==> config.mk <==
export PLATFORM = asap7
export DESIGN_NAME = i2s_tdm_transceiver
export DESIGN_NICKNAME = d
export VERILOG_FILES = /design/src/rtl/i2s_pkg.sv /design/src/rtl/i2s_clk_gen.sv /design/src/rtl/i2s_tdm_transceiver.sv
export SDC_FILE = /design/constraint.sdc
export NUM_CORES = 1
export LEC_CHECK = 0
export ABC_AREA = 1
export BUFFER_PORTS_ARGS = -buffer_cell BUFx2_ASAP7_75t_R
export CORE_MARGIN = 1
export CORE_UTILIZATION = 30
export CORNER = TC
export DETAILED_ROUTE_END_ITERATION = 8
export GPL_TIMING_DRIVEN = 0
export PLACE_DENSITY = 0.53
export SLEW_MARGIN = 20
export SYNTH_ARGS = -nofsm -noshare
export SYNTH_HDL_FRONTEND = slang
export SYNTH_SLANG_ARGS = --single-unit
==> constraint.sdc <==
# times in ps, capacitances in fF
create_clock -name mclk -period 465 [get_ports mclk]
set_input_delay 69.75 -clock mclk [delete_from_list [all_inputs] [get_ports mclk]]
set_output_delay 69.75 -clock mclk [all_outputs]
set_load 1 [all_outputs]
==> src/rtl/i2s_pkg.sv <==
// Shared constants and derivation helpers for the I2S/TDM transceiver.
// Latency: n/a (compile-time only).
// Backpressure: n/a.
package i2s_pkg;

  // Serial format selection
  localparam int unsigned MODE_I2S = 0;  // data delayed one sclk after ws edge
  localparam int unsigned MODE_LJ  = 1;  // data aligned to ws edge

  // Number of sclk periods in one full frame
  function automatic int unsigned frame_len(input int unsigned n_ch,
                                            input int unsigned slot_width);
    return n_ch * slot_width;
  endfunction

  // Bit delay between slot start and the MSB of that slot's sample
  function automatic int unsigned data_dly(input int unsigned mode);
    return (mode == MODE_I2S) ? 1 : 0;
  endfunction

endpackage

==> src/rtl/i2s_clk_gen.sv <==
// Bit-clock, frame-sync and bit-position generator derived from mclk.
// Latency: strobes are combinational and flag the cycle whose closing edge makes the event.
// Backpressure: none; free-running once reset is released.
//
// Ports:
//   mclk, reset_n     : master clock, async active-low reset
//   sclk, ws          : serial bit clock and word select (both derived from counter flops)
//   sclk_fall         : this cycle's closing edge drops sclk and advances bit_cnt
//   sclk_rise         : this cycle's closing edge raises sclk (receive sample point)
//   fb                : frame boundary, this cycle's closing edge wraps bit_cnt to 0
//   bit_cnt           : current bit position inside the frame
//   bit_cnt_nxt       : bit position that becomes current on the closing edge
module i2s_clk_gen
  import i2s_pkg::*;
#(
  parameter int unsigned SLOT_WIDTH      = 32,
  parameter int unsigned N_CH            = 2,
  parameter int unsigned MCLK_SCLK_RATIO = 4
) (
  input  logic                                mclk,
  input  logic                                reset_n,
  output logic                                sclk,
  output logic                                ws,
  output logic                                sclk_fall,
  output logic                                sclk_rise,
  output logic                                fb,
  output logic [$clog2(N_CH*SLOT_WIDTH)-1:0]  bit_cnt,
  output logic [$clog2(N_CH*SLOT_WIDTH)-1:0]  bit_cnt_nxt
);

  localparam int unsigned FRAME = frame_len(N_CH, SLOT_WIDTH);
  localparam int unsigned BCW   = $clog2(FRAME);
  localparam int unsigned MCW   = $clog2(MCLK_SCLK_RATIO);

  localparam logic [MCW-1:0] MC_LAST  = MCW'(MCLK_SCLK_RATIO - 1);
  localparam logic [MCW-1:0] MC_HALF  = MCW'(MCLK_SCLK_RATIO / 2);
  localparam logic [BCW-1:0] BIT_LAST = BCW'(FRAME - 1);
  localparam logic [BCW-1:0] BIT_HALF = BCW'(FRAME / 2);

  logic [MCW-1:0] mclk_cnt_q, mclk_cnt_d;
  logic [BCW-1:0] bit_cnt_q,  bit_cnt_d;
  logic           mclk_wrap;

  always_comb begin
    mclk_wrap  = (mclk_cnt_q == MC_LAST);
    mclk_cnt_d = mclk_wrap ? '0 : mclk_cnt_q + 1'b1;
    bit_cnt_d  = bit_cnt_q;
    if (mclk_wrap) begin
      bit_cnt_d = (bit_cnt_q == BIT_LAST) ? '0 : bit_cnt_q + 1'b1;
    end
  end

  always_ff @(posedge mclk or negedge reset_n) begin
    if (!reset_n) begin
      mclk_cnt_q <= '0;
      bit_cnt_q  <= '0;
    end else begin
      mclk_cnt_q <= mclk_cnt_d;
      bit_cnt_q  <= bit_cnt_d;
    end
  end

  // sclk/ws decode straight from reset-cleared flops, so both read 0 during reset.
  // The counter wrap is the sclk falling edge, which is also where ws toggles.
  assign sclk        = (mclk_cnt_q >= MC_HALF);
  assign ws          = (bit_cnt_q >= BIT_HALF);
  assign sclk_fall   = mclk_wrap;
  assign sclk_rise   = (mclk_cnt_q == (MC_HALF - 1'b1));
  assign fb          = mclk_wrap && (bit_cnt_q == BIT_LAST);
  assign bit_cnt     = bit_cnt_q;
  assign bit_cnt_nxt = bit_cnt_d;

endmodule

==> src/rtl/i2s_tdm_transceiver.sv <==
// I2S / left-justified TDM master transceiver: one frame buffered each way.
// Latency: accepted tx frame goes out in the next frame to start; rx frame is presented at the FB ending it.
// Backpressure: tx_ready low while the holding buffer is full; an unread rx frame is overwritten (rx_overrun).
//
// Ports:
//   mclk, reset_n            : sole clock, async active-low reset
//   sclk, ws, sd_tx, sd_rx   : serial bus (master side)
//   tx_data/tx_valid/tx_ready: frame to send, channel 0 in LSBs
//   rx_data/rx_valid/rx_ready: last received frame, channel 0 in LSBs
//   tx_underrun, rx_overrun  : one-mclk error pulses
module i2s_tdm_transceiver
  import i2s_pkg::*;
#(
  parameter int unsigned D_WIDTH         = 24,
  parameter int unsigned SLOT_WIDTH      = 32,
  parameter int unsigned N_CH            = 2,
  parameter int unsigned MCLK_SCLK_RATIO = 4,
  parameter int unsigned MODE            = MODE_I2S
) (
  input  logic                      mclk,
  input  logic                      reset_n,
  output logic                      sclk,
  output logic                      ws,
  output logic                      sd_tx,
  input  logic                      sd_rx,
  input  logic [N_CH*D_WIDTH-1:0]   tx_data,
  input  logic                      tx_valid,
  output logic                      tx_ready,
  output logic [N_CH*D_WIDTH-1:0]   rx_data,
  output logic                      rx_valid,
  input  logic                      rx_ready,
  output logic                      tx_underrun,
  output logic                      rx_overrun
);

  localparam int unsigned FW    = N_CH * D_WIDTH;
  localparam int unsigned FRAME = frame_len(N_CH, SLOT_WIDTH);
  localparam int unsigned BCW   = $clog2(FRAME);
  localparam int unsigned DLY   = data_dly(MODE);

  logic           sclk_fall, sclk_rise, fb;
  logic [BCW-1:0] bit_cnt, bit_cnt_nxt;

  i2s_clk_gen #(
    .SLOT_WIDTH      (SLOT_WIDTH),
    .N_CH            (N_CH),
    .MCLK_SCLK_RATIO (MCLK_SCLK_RATIO)
  ) u_clk_gen (
    .mclk        (mclk),
    .reset_n     (reset_n),
    .sclk        (sclk),
    .ws          (ws),
    .sclk_fall   (sclk_fall),
    .sclk_rise   (sclk_rise),
    .fb          (fb),
    .bit_cnt     (bit_cnt),
    .bit_cnt_nxt (bit_cnt_nxt)
  );

  // ---------------------------------------------------------------- transmit
  logic [FW-1:0] tx_buf_q,   tx_buf_d;
  logic          tx_full_q,  tx_full_d;
  logic [FW-1:0] tx_frame_q, tx_frame_d;   // frame currently on the wire
  logic          sd_tx_q,    sd_tx_d;
  logic          tx_underrun_q, tx_underrun_d;
  logic          tx_xfer;

  assign tx_xfer = tx_valid && !tx_full_q;

  always_comb begin
    tx_buf_d      = tx_buf_q;
    tx_full_d     = tx_full_q;
    tx_frame_d    = tx_frame_q;
    tx_underrun_d = 1'b0;
    sd_tx_d       = sd_tx_q;

    if (tx_xfer) begin
      tx_buf_d  = tx_data;
      tx_full_d = 1'b1;
    end

    if (fb) begin
      if (tx_full_q) begin
        tx_frame_d = tx_buf_q;
        tx_full_d  = 1'b0;
      end else if (tx_xfer) begin
        // Data arriving on the boundary itself bypasses the buffer so it
        // makes the frame that is starting rather than the one after.
        tx_frame_d = tx_data;
        tx_full_d  = 1'b0;
      end else begin
        tx_frame_d    = '0;
        tx_underrun_d = 1'b1;
      end
    end

    // On each sclk fall, present the bit for the position being entered.
    // Uses tx_frame_d so the MSB at position 0 (no delay) comes from the
    // frame loaded on this same edge.
    if (sclk_fall) begin
      sd_tx_d = 1'b0;
      for (int k = 0; k < int'(N_CH); k++) begin
        for (int j = 0; j < int'(D_WIDTH); j++) begin
          if (bit_cnt_nxt == BCW'(k * SLOT_WIDTH + DLY + (D_WIDTH - 1 - j))) begin
            sd_tx_d = tx_frame_d[k*D_WIDTH + j];
          end
        end
      end
    end
  end

  always_ff @(posedge mclk or negedge reset_n) begin
    if (!reset_n) begin
      tx_buf_q      <= '0;
      tx_full_q     <= 1'b0;
      tx_frame_q    <= '0;
      sd_tx_q       <= 1'b0;
      tx_underrun_q <= 1'b0;
    end else begin
      tx_buf_q      <= tx_buf_d;
      tx_full_q     <= tx_full_d;
      tx_frame_q    <= tx_frame_d;
      sd_tx_q       <= sd_tx_d;
      tx_underrun_q <= tx_underrun_d;
    end
  end

  assign sd_tx       = sd_tx_q;
  assign tx_ready    = !tx_full_q;
  assign tx_underrun = tx_underrun_q;

  // ----------------------------------------------------------------- receive
  logic [FW-1:0] rx_asm_q,  rx_asm_d;      // frame being assembled
  logic [FW-1:0] rx_data_q, rx_data_d;
  logic          rx_valid_q, rx_valid_d;
  logic          rx_overrun_q, rx_overrun_d;
  logic          rx_armed_q, rx_armed_d;   // set once a complete frame has been seen

  always_comb begin
    rx_asm_d     = rx_asm_q;
    rx_data_d    = rx_data_q;
    rx_valid_d   = rx_valid_q;
    rx_overrun_d = 1'b0;
    rx_armed_d   = rx_armed_q;

    if (sclk_rise) begin
      for (int k = 0; k < int'(N_CH); k++) begin
        for (int j = 0; j < int'(D_WIDTH); j++) begin
          if (bit_cnt == BCW'(k * SLOT_WIDTH + DLY + (D_WIDTH - 1 - j))) begin
            rx_asm_d[k*D_WIDTH + j] = sd_rx;
          end
        end
      end
    end

    if (fb) begin
      // The first boundary after reset closes a frame of unknown origin.
      rx_armed_d = 1'b1;
      if (rx_armed_q) begin
        rx_data_d    = rx_asm_q;
        rx_valid_d   = 1'b1;   // wins over a coinciding rx_ready
        rx_overrun_d = rx_valid_q && !rx_ready;
      end
    end else if (rx_valid_q && rx_ready) begin
      rx_valid_d = 1'b0;
    end
  end

  always_ff @(posedge mclk or negedge reset_n) begin
    if (!reset_n) begin
      rx_asm_q     <= '0;
      rx_data_q    <= '0;
      rx_valid_q   <= 1'b0;
      rx_overrun_q <= 1'b0;
      rx_armed_q   <= 1'b0;
    end else begin
      rx_asm_q     <= rx_asm_d;
      rx_data_q    <= rx_data_d;
      rx_valid_q   <= rx_valid_d;
      rx_overrun_q <= rx_overrun_d;
      rx_armed_q   <= rx_armed_d;
    end
  end

  assign rx_data    = rx_data_q;
  assign rx_valid   = rx_valid_q;
  assign rx_overrun = rx_overrun_q;

endmodule

==> impl_results.md, run 1 <==
* Slowest-stage cell, CP: DFFASRHQNx1
* Share of the synthesized area in the top cell type at 0.503
* Input/output buffers at 106
* Max-Cap Viols at 0
* Pre-CTS setup slack at 29.6 ps
* Mean post-synth cell area at 0.140 sq um
* Initial Utilization at 0.305
* Post-Route WL at 3.41 mm
* CTS tree: done
* Synth top area cells: DFFASRHQNx1, NOR2x1, AO21x1
* CP top delay family: simple AND/OR/NAND/NOR gates
* Area of the multi-input gates at 64.6 sq um
* Wl on M2 at 1.47 mm
* Required time of the critical path at 525 ps
* Async SR Flop Fraction at 1.00
* First-pass GRT wire length at 5.27 mm
* GRT Resource Usage Total at 0.0677
* Root buffer cell: BUFx8
* Worst hold slack at 9.31 ps
* Distinct cell type count after synthesis at 30
* Final #Nets at 1489
* Post-synth top flop: DFFASRHQNx1
* Period Utilization, post-route at 0.931
* Crit path largest cell delay at 82 ps
* Die H at 24.7 microns
* Peak supply drop at 1.90 mV
* H-tree depth at 1
* WS Path Type: reg -> reg
* Die area at 612 sq um
* Pleak at 134 nW
* # setup viols final at 0
* Rel. slew slack at 0.401
* M3 WL at 1.63 mm
* Crit path launch type: flop
* Die width at 24.7 microns
* Yosys warns at 1
* Drt wl/cell at 2.12 microns
* Via Count at 10.2k
* GPL Wtd Cong at 0.538
* Largest net degree at the start of global routing at 76
* Slew @ Worst Pin at 192 ps
* DRC marker count from the first detailed-route iteration at 239
* Clk_skew at 6.90 ps
* Final worst slack at 32.2 ps
* Remaining antenna violation count at 0
* Area grow syn2layout at 18.1%
* Clock tree buffer depth at 3
* # fillers at 2538
* Num ports at 108
* Non-Filler Instances at 1609
* Synthesized area at 155 sq um
* Placed cells at 1585
* Share of post-route cells with drive strength above 1 at 0.177
* Crit end category: flop
* Vias per cell at 6.36
* Fin. max-slew vios at 0
* Clk sink count at 206
* Yosys top cell by area: DFFASRHQNx1
* Status: complete, no violations
* Sequential share of the synthesized area at 0.503
* # Post-CTS Setup Buffers at 0
* M4 routed WL at 220 microns
* Ant diodes at 0
* Core Area at 508 sq um
* FF+latch area at 78.1 sq um
* Crit path buf inv count at 4
* Worst skew pair latency at 82 ps
* DRC at 0
* Worst path arrival time at 493 ps
* Unrepaired setup endpoints after global routing: false
* Crit path max fanout at 10
* #FFs+latches synth at 206
* Syn Inst Count at 1106
* Row cnt at 83
* HP Class: in -> reg
* Top sig layer: M5
* Cts bufs inserted at 14
* Total grt overflow at 0
* Final Hold Viols at 0
* Maximum clock rate at 2.31 GHz
* Fin crit period at 433 ps
* PD cells at 4680 mW/mm^2
* Post-detail-place hpwl at 2.56 mm
* First-pass DRT Iterations at 4
* Clock slew seen by the registers of the worst setup and hold paths at 17 ps
* Number of global-route vias before repair at 9422
* CP cell instances: NOR2x2 > NAND2x2 > NOR2x2 > NAND2x1 > BUFx3 > NOR2x1 > INVx2 > BUFx3 > BUFx2 > AO21x1
[registers in the layout (all words and copies together) (netlist names)]
register / cells
rx_asm_q: 48
rx_data: 48
tx_buf_q: 48
tx_frame_q: 48
u_clk_gen.bit_cnt: 6
u_clk_gen.mclk_cnt_q: 2
rx_armed_q: 1
rx_overrun: 1
rx_valid: 1
sd_tx: 1
tx_full_q: 1
tx_underrun: 1
[cells by family after synthesis]
family,synth area share
buffers and inverters,0.0802
AOI/OAI and AO/OA,0.169
other,0.000282
xor gates and xnor gates,0.00310
and+or+nand+nor,0.244
DFF,0.503
[path summary, 6_finish.rpt]
check	to	from	slack (ps)	cells after the start
worst min-delay path	tx_buf_q[33]	tx_data[33]	9	2
worst max-delay path	rx_data[24]	u_clk_gen.bit_cnt[1]	32	10
worst min register to register	u_clk_gen.mclk_cnt_q[0]	u_clk_gen.mclk_cnt_q[0]	47	0
min in group asynchronous	rx_data[5]	reset_n	15	2
worst max register to register	rx_data[24]	u_clk_gen.bit_cnt[1]	32	10
max in group asynchronous	tx_buf_q[30]	reset_n	313	3
[cells in the final DEF (no fill, tap or decap), types with 5 or more instances in the layout]
cell,n
AND2x2,5
OA21x2,37
AOI21x1,41
NOR2x1,161
OAI21x1,25
AND3x1,55
NAND3x1,11
NOR2x2,8
INVx1,172
BUFx2,151
AO21x1,154
BUFx16f,12
NOR3x1,15
BUFx3,8
BUFx8,5
NAND2x1,125
DFFASRHQNx1,206
TIEHIx1,206
AND4x1,8
[cells in the mapped netlist (4+ instances only)]
| cell type | n |
|---|---|
| OAI21x1 | 25 |
| NOR3x1 | 15 |
| DFFASRHQNx1 | 206 |
| BUFx3 | 8 |
| NOR2x2 | 8 |
| AO21x1 | 154 |
| OA21x2 | 37 |
| NOR2x1 | 161 |
| BUFx6f | 4 |
| AND4x1 | 8 |
| NAND3x1 | 11 |
| INVx1 | 172 |
| AOI21x1 | 41 |
| INVx2 | 4 |
| BUFx2 | 42 |
| AND3x1 | 55 |
| AND2x2 | 5 |
| NAND2x1 | 125 |
| AO21x2 | 4 |
[report_power, final]
| part | total, W | leakage [nW] | switching (W) | internal (W) |
|---|---|---|---|---|
| sequential | 0.000355 | 31.7 | 0.00000570 | 0.000350 |
| combinational | 0.0000854 | 94.4 | 0.0000535 | 0.0000318 |
| clock | 0.000417 | 7.93 | 0.000192 | 0.000225 |
| total | 0.000858 | 134 | 0.000251 | 0.000606 |
[per-layer routing]
layer / vias to the layer above / track usage
M6: 0 / 0
M5: 0 / 0.0116
M1: 3919 / -
M4: 60 / 0.0162
M2: 5843 / 0.168
M7: - / 0
M3: 407 / 0.135
[final cells by class]
cell class | instances | area share
Buffer | 57 | 0.0256
Inverter | 176 | 0.0423
Timing Repair Buffer | 109 | 0.0479
Tie cell | 206 | 0.0492
Sequential cell | 206 | 0.426
Multi-Input combinational cell | 666 | 0.353
Clock buffer | 20 | 0.0271
Tap cell | 166 | 0.0264
Clock inverter | 3 | 0.00263
[metrics by stage]
| stage | total power [W] | util | setup TNS [ps] | area (sq um) |
|---|---|---|---|---|
| 3_3_place_gp | 0.000446 | 0.348 | -26.2 | 177 |
| 2_1_floorplan | 0.000421 | - | 0 | 164 |
| 5_1_grt | 0.000887 | 0.361 | 0 | 183 |
| 3_5_place_dp | 0.000448 | 0.350 | 0 | 178 |
| 4_1_cts | 0.000865 | 0.361 | 0 | 183 |
| 6_report | 0.000858 | 0.361 | 0 | 183 |
[what timing repair did]
action | 4_1_cts | 5_1_grt
hold endpoints to repair | 1 | 0
hold buffers | 1 | 0
gates resized for setup | 0 | 0
No activity file was read; power rests on OpenSTA's default activity.
==> run 2, diff against run 1 <==
--- a/config.mk
+++ b/config.mk
@@ -11,7 +11,6 @@
 export CORE_UTILIZATION = 30
 export CORNER = TC
 export DETAILED_ROUTE_END_ITERATION = 8
-export GPL_TIMING_DRIVEN = 0
 export PLACE_DENSITY = 0.53
 export SLEW_MARGIN = 20
 export SYNTH_ARGS = -nofsm -noshare
==> run 2 against run 1 <==
  * First-iteration DRC count shrank 3.8%
  * Utilization shrank 0.50 points
  * Cell area shrank 1.4%
  * Sequential power is essentially flat
  * Worst setup slack gained 6.8 ps
  * Clock-buffer cell count grew 2
  * Combinational power shrank 3.3%
  * Fmax grew 1.6%
  * Clock power grew 4.8%
  * Critical path type unchanged
  * Largest power group unchanged
==> impl_results.md, run 2 (synthesis results as in run 1) <==
* Core Area at 508 sq um
* Final #Nets at 1457
* Root buffer cell: BUFx8
* Drt wl/cell at 2.03 microns
* Die H at 24.7 microns
* Maximum clock rate at 2.35 GHz
* Fin crit period at 426 ps
* Period Utilization, post-route at 0.916
* Row cnt at 83
* DRC marker count from the first detailed-route iteration at 230
* Required time of the critical path at 525 ps
* Area of the multi-input gates at 64.6 sq um
* Crit end category: flop
* Clk sink count at 206
* Remaining antenna violation count at 0
* Crit path max fanout at 14
* # setup viols final at 0
* Pleak at 131 nW
* Slew @ Worst Pin at 186 ps
* Post-Route WL at 3.21 mm
* WS Path Type: reg -> reg
* Share of post-route cells with drive strength above 1 at 0.160
* Fin. max-slew vios at 0
* DRC at 0
* Input/output buffers at 107
* Peak supply drop at 2.63 mV
* H-tree depth at 1
* # fillers at 2539
* Setup_tns at 0 ps
* Status: complete, no violations
* Vias per cell at 6.37
* First-pass GRT wire length at 5.03 mm
* Initial Utilization at 0.305
* GRT Resource Usage Total at 0.0632
* Final worst slack at 39.0 ps
* First-pass DRT Iterations at 3
* Largest net degree at the start of global routing at 81
* Post-detail-place hpwl at 2.33 mm
* Unrepaired setup endpoints after global routing: false
* Die area at 612 sq um
* Worst skew pair latency at 82 ps
* Crit path launch type: flop
* Clock tree buffer depth at 3
* Clock slew seen by the registers of the worst setup and hold paths at 17 ps
* Rel. slew slack at 0.419
* Num ports at 108
* HP Class: in -> reg
* CTS tree: done
* Number of global-route vias before repair at 9119
* Most frequent cells in the layout: DFFASRHQNx1, TIEHIx1, INVx1
* Ant diodes at 0
* Die width at 24.7 microns
* FF+latch area at 78.1 sq um
* Area grow syn2layout at 16.4%
* PD cells at 4840 mW/mm^2
* GPL Wtd Cong at 0.533
* Clk_skew at 6.90 ps
* Pre-CTS setup slack at 39.1 ps
* # Post-CTS Setup Buffers at 0
* Total grt overflow at 0
* Cts bufs inserted at 14
* Final Hold Viols at 0
* Max-Cap Viols at 0
* Via Count at 10.1k
* Worst path arrival time at 486 ps
## run 2: final cells by class
class                           count  share of cell area
Tap cell                          166              0.0268
Tie cell                          206              0.0499
Multi-Input combinational cell    666               0.358
Clock inverter                      2            0.000888
Timing Repair Buffer              134              0.0591
Inverter                          176              0.0431
Sequential cell                   206               0.432
Clock buffer                       22              0.0305
## run 2: power breakdown
group          leakage, nW  internal (W)  total [W]  switching (W)
Sequential            31.7      0.000349   0.000355     0.00000569
Clock                 8.64      0.000248   0.000437       0.000189
Combinational         90.3     0.0000296  0.0000826      0.0000530
Total                  131      0.000627   0.000875       0.000248
## run 2: final timing paths
check	from	to	slack, ps	depth (start not counted)
setup / recovery	u_clk_gen.bit_cnt[0]	sd_tx	39	13
hold / removal	rx_ready	rx_overrun	10	3
setup reg to reg	u_clk_gen.bit_cnt[0]	sd_tx	39	13
hold reg to reg	rx_armed_q	rx_armed_q	57	1
max in group asynchronous	reset_n	tx_frame_q[38]	308	3
min in group asynchronous	reset_n	rx_data[4]	11	2
## run 2: routing by layer
metal | vias to the layer above | global-route usage | wire length (microns)
M4 | 59 | 0.0165 | 213
M1 | 3855 | - | -
M7 | - | 0 | 0
M6 | 0 | 0 | 0
M5 | 0 | 0.0109 | 78
M2 | 5768 | 0.160 | 1410
M3 | 370 | 0.123 | 1510
## run 2: through the flow
stage	util	hold slack, ps	cell area (sq um)	power, W	std cells
after global placement	0.344	58.5	175	0.000445	1553
after global routing	0.356	6.51	181	0.000905	1578
after CTS	0.355	0.904	181	0.000884	1577
final	0.356	9.73	181	0.000875	1578
after floorplan	-	44.5	164	0.000421	1311
after detailed placement	0.344	57.7	175	0.000446	1553
## run 2: critical path: stages, from the launching register on
cell and delay (ps):
DFFASRHQNx1 88, NOR2x2 47, NAND2x2 32, NOR2x2 16, BUFx3 34, AOI21x1 53, NAND3x2 27, OAI21x1 19
NOR2x1 14, NAND2x1 15, AOI21x1 12, NAND2x1 16, NOR2x1 12, AOI21x1 12
## run 2: repair_timing
action,4_1_cts,5_1_grt
hold endpoints to repair,0,6
gates resized for setup,0,0
hold buffers,0,1
==> run 3, diff against run 2 <==
==> constraint.sdc (replaced) <==
# times in ps, capacitances in fF
create_clock -name mclk -period 465 [get_ports mclk]
set_input_delay 93 -clock mclk [delete_from_list [all_inputs] [get_ports mclk]]
set_output_delay 93 -clock mclk [all_outputs]
set_load 1 [all_outputs]
==> run 3 against run 2 <==
  * Die area did not move
  * Via count shrank 0.15%
  * Cell count down 0.13%
  * Register-to-register slack hardly changed
  * Critical endpoint unchanged
  * Highest routed layer unchanged
==> impl_results.md, run 3 (synthesis results as in run 1) <==
* Worst skew pair latency at 83 ps
* GRT Resource Usage Total at 0.0649
* Required time of the critical path at 523 ps
* Remaining antenna violation count at 0
* Max-Cap Viols at 0
* GPL Wtd Cong at 0.532
* Most frequent cells in the layout: DFFASRHQNx1, TIEHIx1, INVx1
* Placed cells at 1551
* Initial Utilization at 0.305
* Row cnt at 83
* Worst path arrival time at 483 ps
* Total grt overflow at 0
* # setup viols final at 0
* Clk_skew at 7.92 ps
* Largest net degree at the start of global routing at 67
* Area of the multi-input gates at 64.6 sq um
* Die area at 612 sq um
* Num ports at 108
* Cts bufs inserted at 14
* Final Hold Viols at 0
* Clock tree buffer depth at 3
* HP Class: in -> async
* Fin. max-slew vios at 0
* CP cell instances: NOR2x2 > NAND2x2 > NOR2x2 > BUFx3 > AOI21x1 > NAND3x2 > OAI21x1 > NOR2x1 > NAND2x1 > AOI21x1 > NAND2x1 > NOR2x1 > AOI21x1
* Post-detail-place hpwl at 2.38 mm
* Crit path launch type: flop
* Sw frac at 0.294
* WS Path Type: reg -> reg
* Pint at 0.000617 W
* Number of global-route vias before repair at 9139
* Via Count at 10.0k
* Comb pwr share at 0.095
* Status: complete, no violations
* First-pass DRT Iterations at 3
* DRC marker count from the first detailed-route iteration at 212
* DRC at 0
* Period Utilization, post-route at 0.914
* Non-Filler Instances at 1576
* Vias per cell at 6.37
* Clk pwr share at 0.499
* Crit path max fanout at 14
* Peak supply drop at 2.27 mV
* Core Area at 508 sq um
* Post-CTS Resized at 0
* NetSw at 0.000257 W
* Pleak at 130 nW
* Unrepaired setup endpoints after global routing: false
* Root buffer cell: BUFx8
* Input/output buffers at 107
* # Post-CTS Setup Buffers at 0
* H-tree depth at 1
* Drt wl/cell at 2.09 microns
* Clk sink count at 206
* Rel. slew slack at 0.406
* First-pass GRT wire length at 5.13 mm
* Cts hold-fix bufs at 0
* Fin crit period at 425 ps
* Setup_tns at 0 ps
* Share of post-route cells with drive strength above 1 at 0.159
* Ant diodes at 0
* Area grow syn2layout at 16.4%
* Sequential power share at 0.406
* Post-Route WL at 3.30 mm
* Clock slew seen by the registers of the worst setup and hold paths at 16 ps
* Slew @ Worst Pin at 190 ps
* Die H at 24.7 microns
* Maximum clock rate at 2.35 GHz
* CTS tree: done
* Crit end category: flop
* PD cells at 4840 mW/mm^2
* Crit path largest cell delay at 87 ps
* FF+latch area at 78.1 sq um
* # fillers at 2481
* Die width at 24.7 microns
* Most used cell along the critical path: AOI21x1
* Slowest-stage cell, CP: DFFASRHQNx1
* Final #Nets at 1455
-- run 3: cell count changes in the layout (fill, tap and decap cells not counted) --
cell          change
BUFx3             -1
INVx3             -1
BUFx6f            -2
BUFx8             +1
INVx4             +1
BUFx10            -1
BUFx2             -1
INVx6             +1
CKINVDCx5p33      +1
-- run 3: stage by stage --
stage	power, W	hold slack (ps)	setup slack [ps]	cell area, sq um	utilization
4_1_cts	0.000884	8.36	39.4	181	0.355
2_1_floorplan	0.000421	44.5	99.9	164	-
3_5_place_dp	0.000446	57.9	40.8	175	0.344
3_3_place_gp	0.000446	58.1	42.8	175	0.344
6_report	0.000874	22.0	40.0	181	0.355
5_1_grt	0.000907	15.3	20.9	181	0.355
-- run 3: area by class of cell --
class,count,area share
Clock inverter,4,0.00339
Clock buffer,20,0.0288
Timing Repair Buffer,132,0.0582
Tie cell,206,0.0499
Sequential cell,206,0.432
Tap cell,166,0.0268
Inverter,176,0.0431
Multi-Input combinational cell,666,0.358
-- run 3: critical path, delay by kind of cell, from the launching register on --
family | cells | cell delay (ps)
DFF | 1 | 87
buffers and inverters | 1 | 34
AOI/OAI and AO/OA | 4 | 98
and+or+nand+nor | 8 | 177
-- run 3: path summary, 6_finish.rpt --
path | startpoint | endpoint | slack [ps] | cells after the start
hold / removal | reset_n | rx_asm_q[4] | 22 | 2
setup / recovery | u_clk_gen.bit_cnt[0] | sd_tx | 40 | 13
max in group asynchronous | reset_n | tx_buf_q[22] | 300 | 3
min in group mclk | rx_ready | rx_overrun | 36 | 3
hold reg to reg | rx_armed_q | rx_armed_q | 57 | 1
setup reg to reg | u_clk_gen.bit_cnt[0] | sd_tx | 40 | 13
-- run 3: power groups by stage --
stage,clock (W),sequential [W],combinational [W]
final,0.000436,0.000355,0.0000829
after global routing,0.000463,0.000355,0.0000893
after CTS,0.000446,0.000355,0.0000832
after detailed placement,0,0.000363,0.0000828
after global placement,0,0.000363,0.0000826
after floorplan,0,0.000363,0.0000581
-- run 3: metal layers --
| layer | routed length, microns | vias to the layer above | part of all wire | track usage |
|---|---|---|---|---|
| M7 | 0 | - | 0 | 0 |
| M6 | 0 | 0 | 0 | 0 |
| M5 | 97 | 0 | 0.029 | 0.0134 |
| M4 | 210 | 65 | 0.064 | 0.0152 |
| M3 | 1550 | 372 | 0.47 | 0.126 |
| M2 | 1440 | 5749 | 0.44 | 0.164 |
| M1 | - | 3851 | - | - |
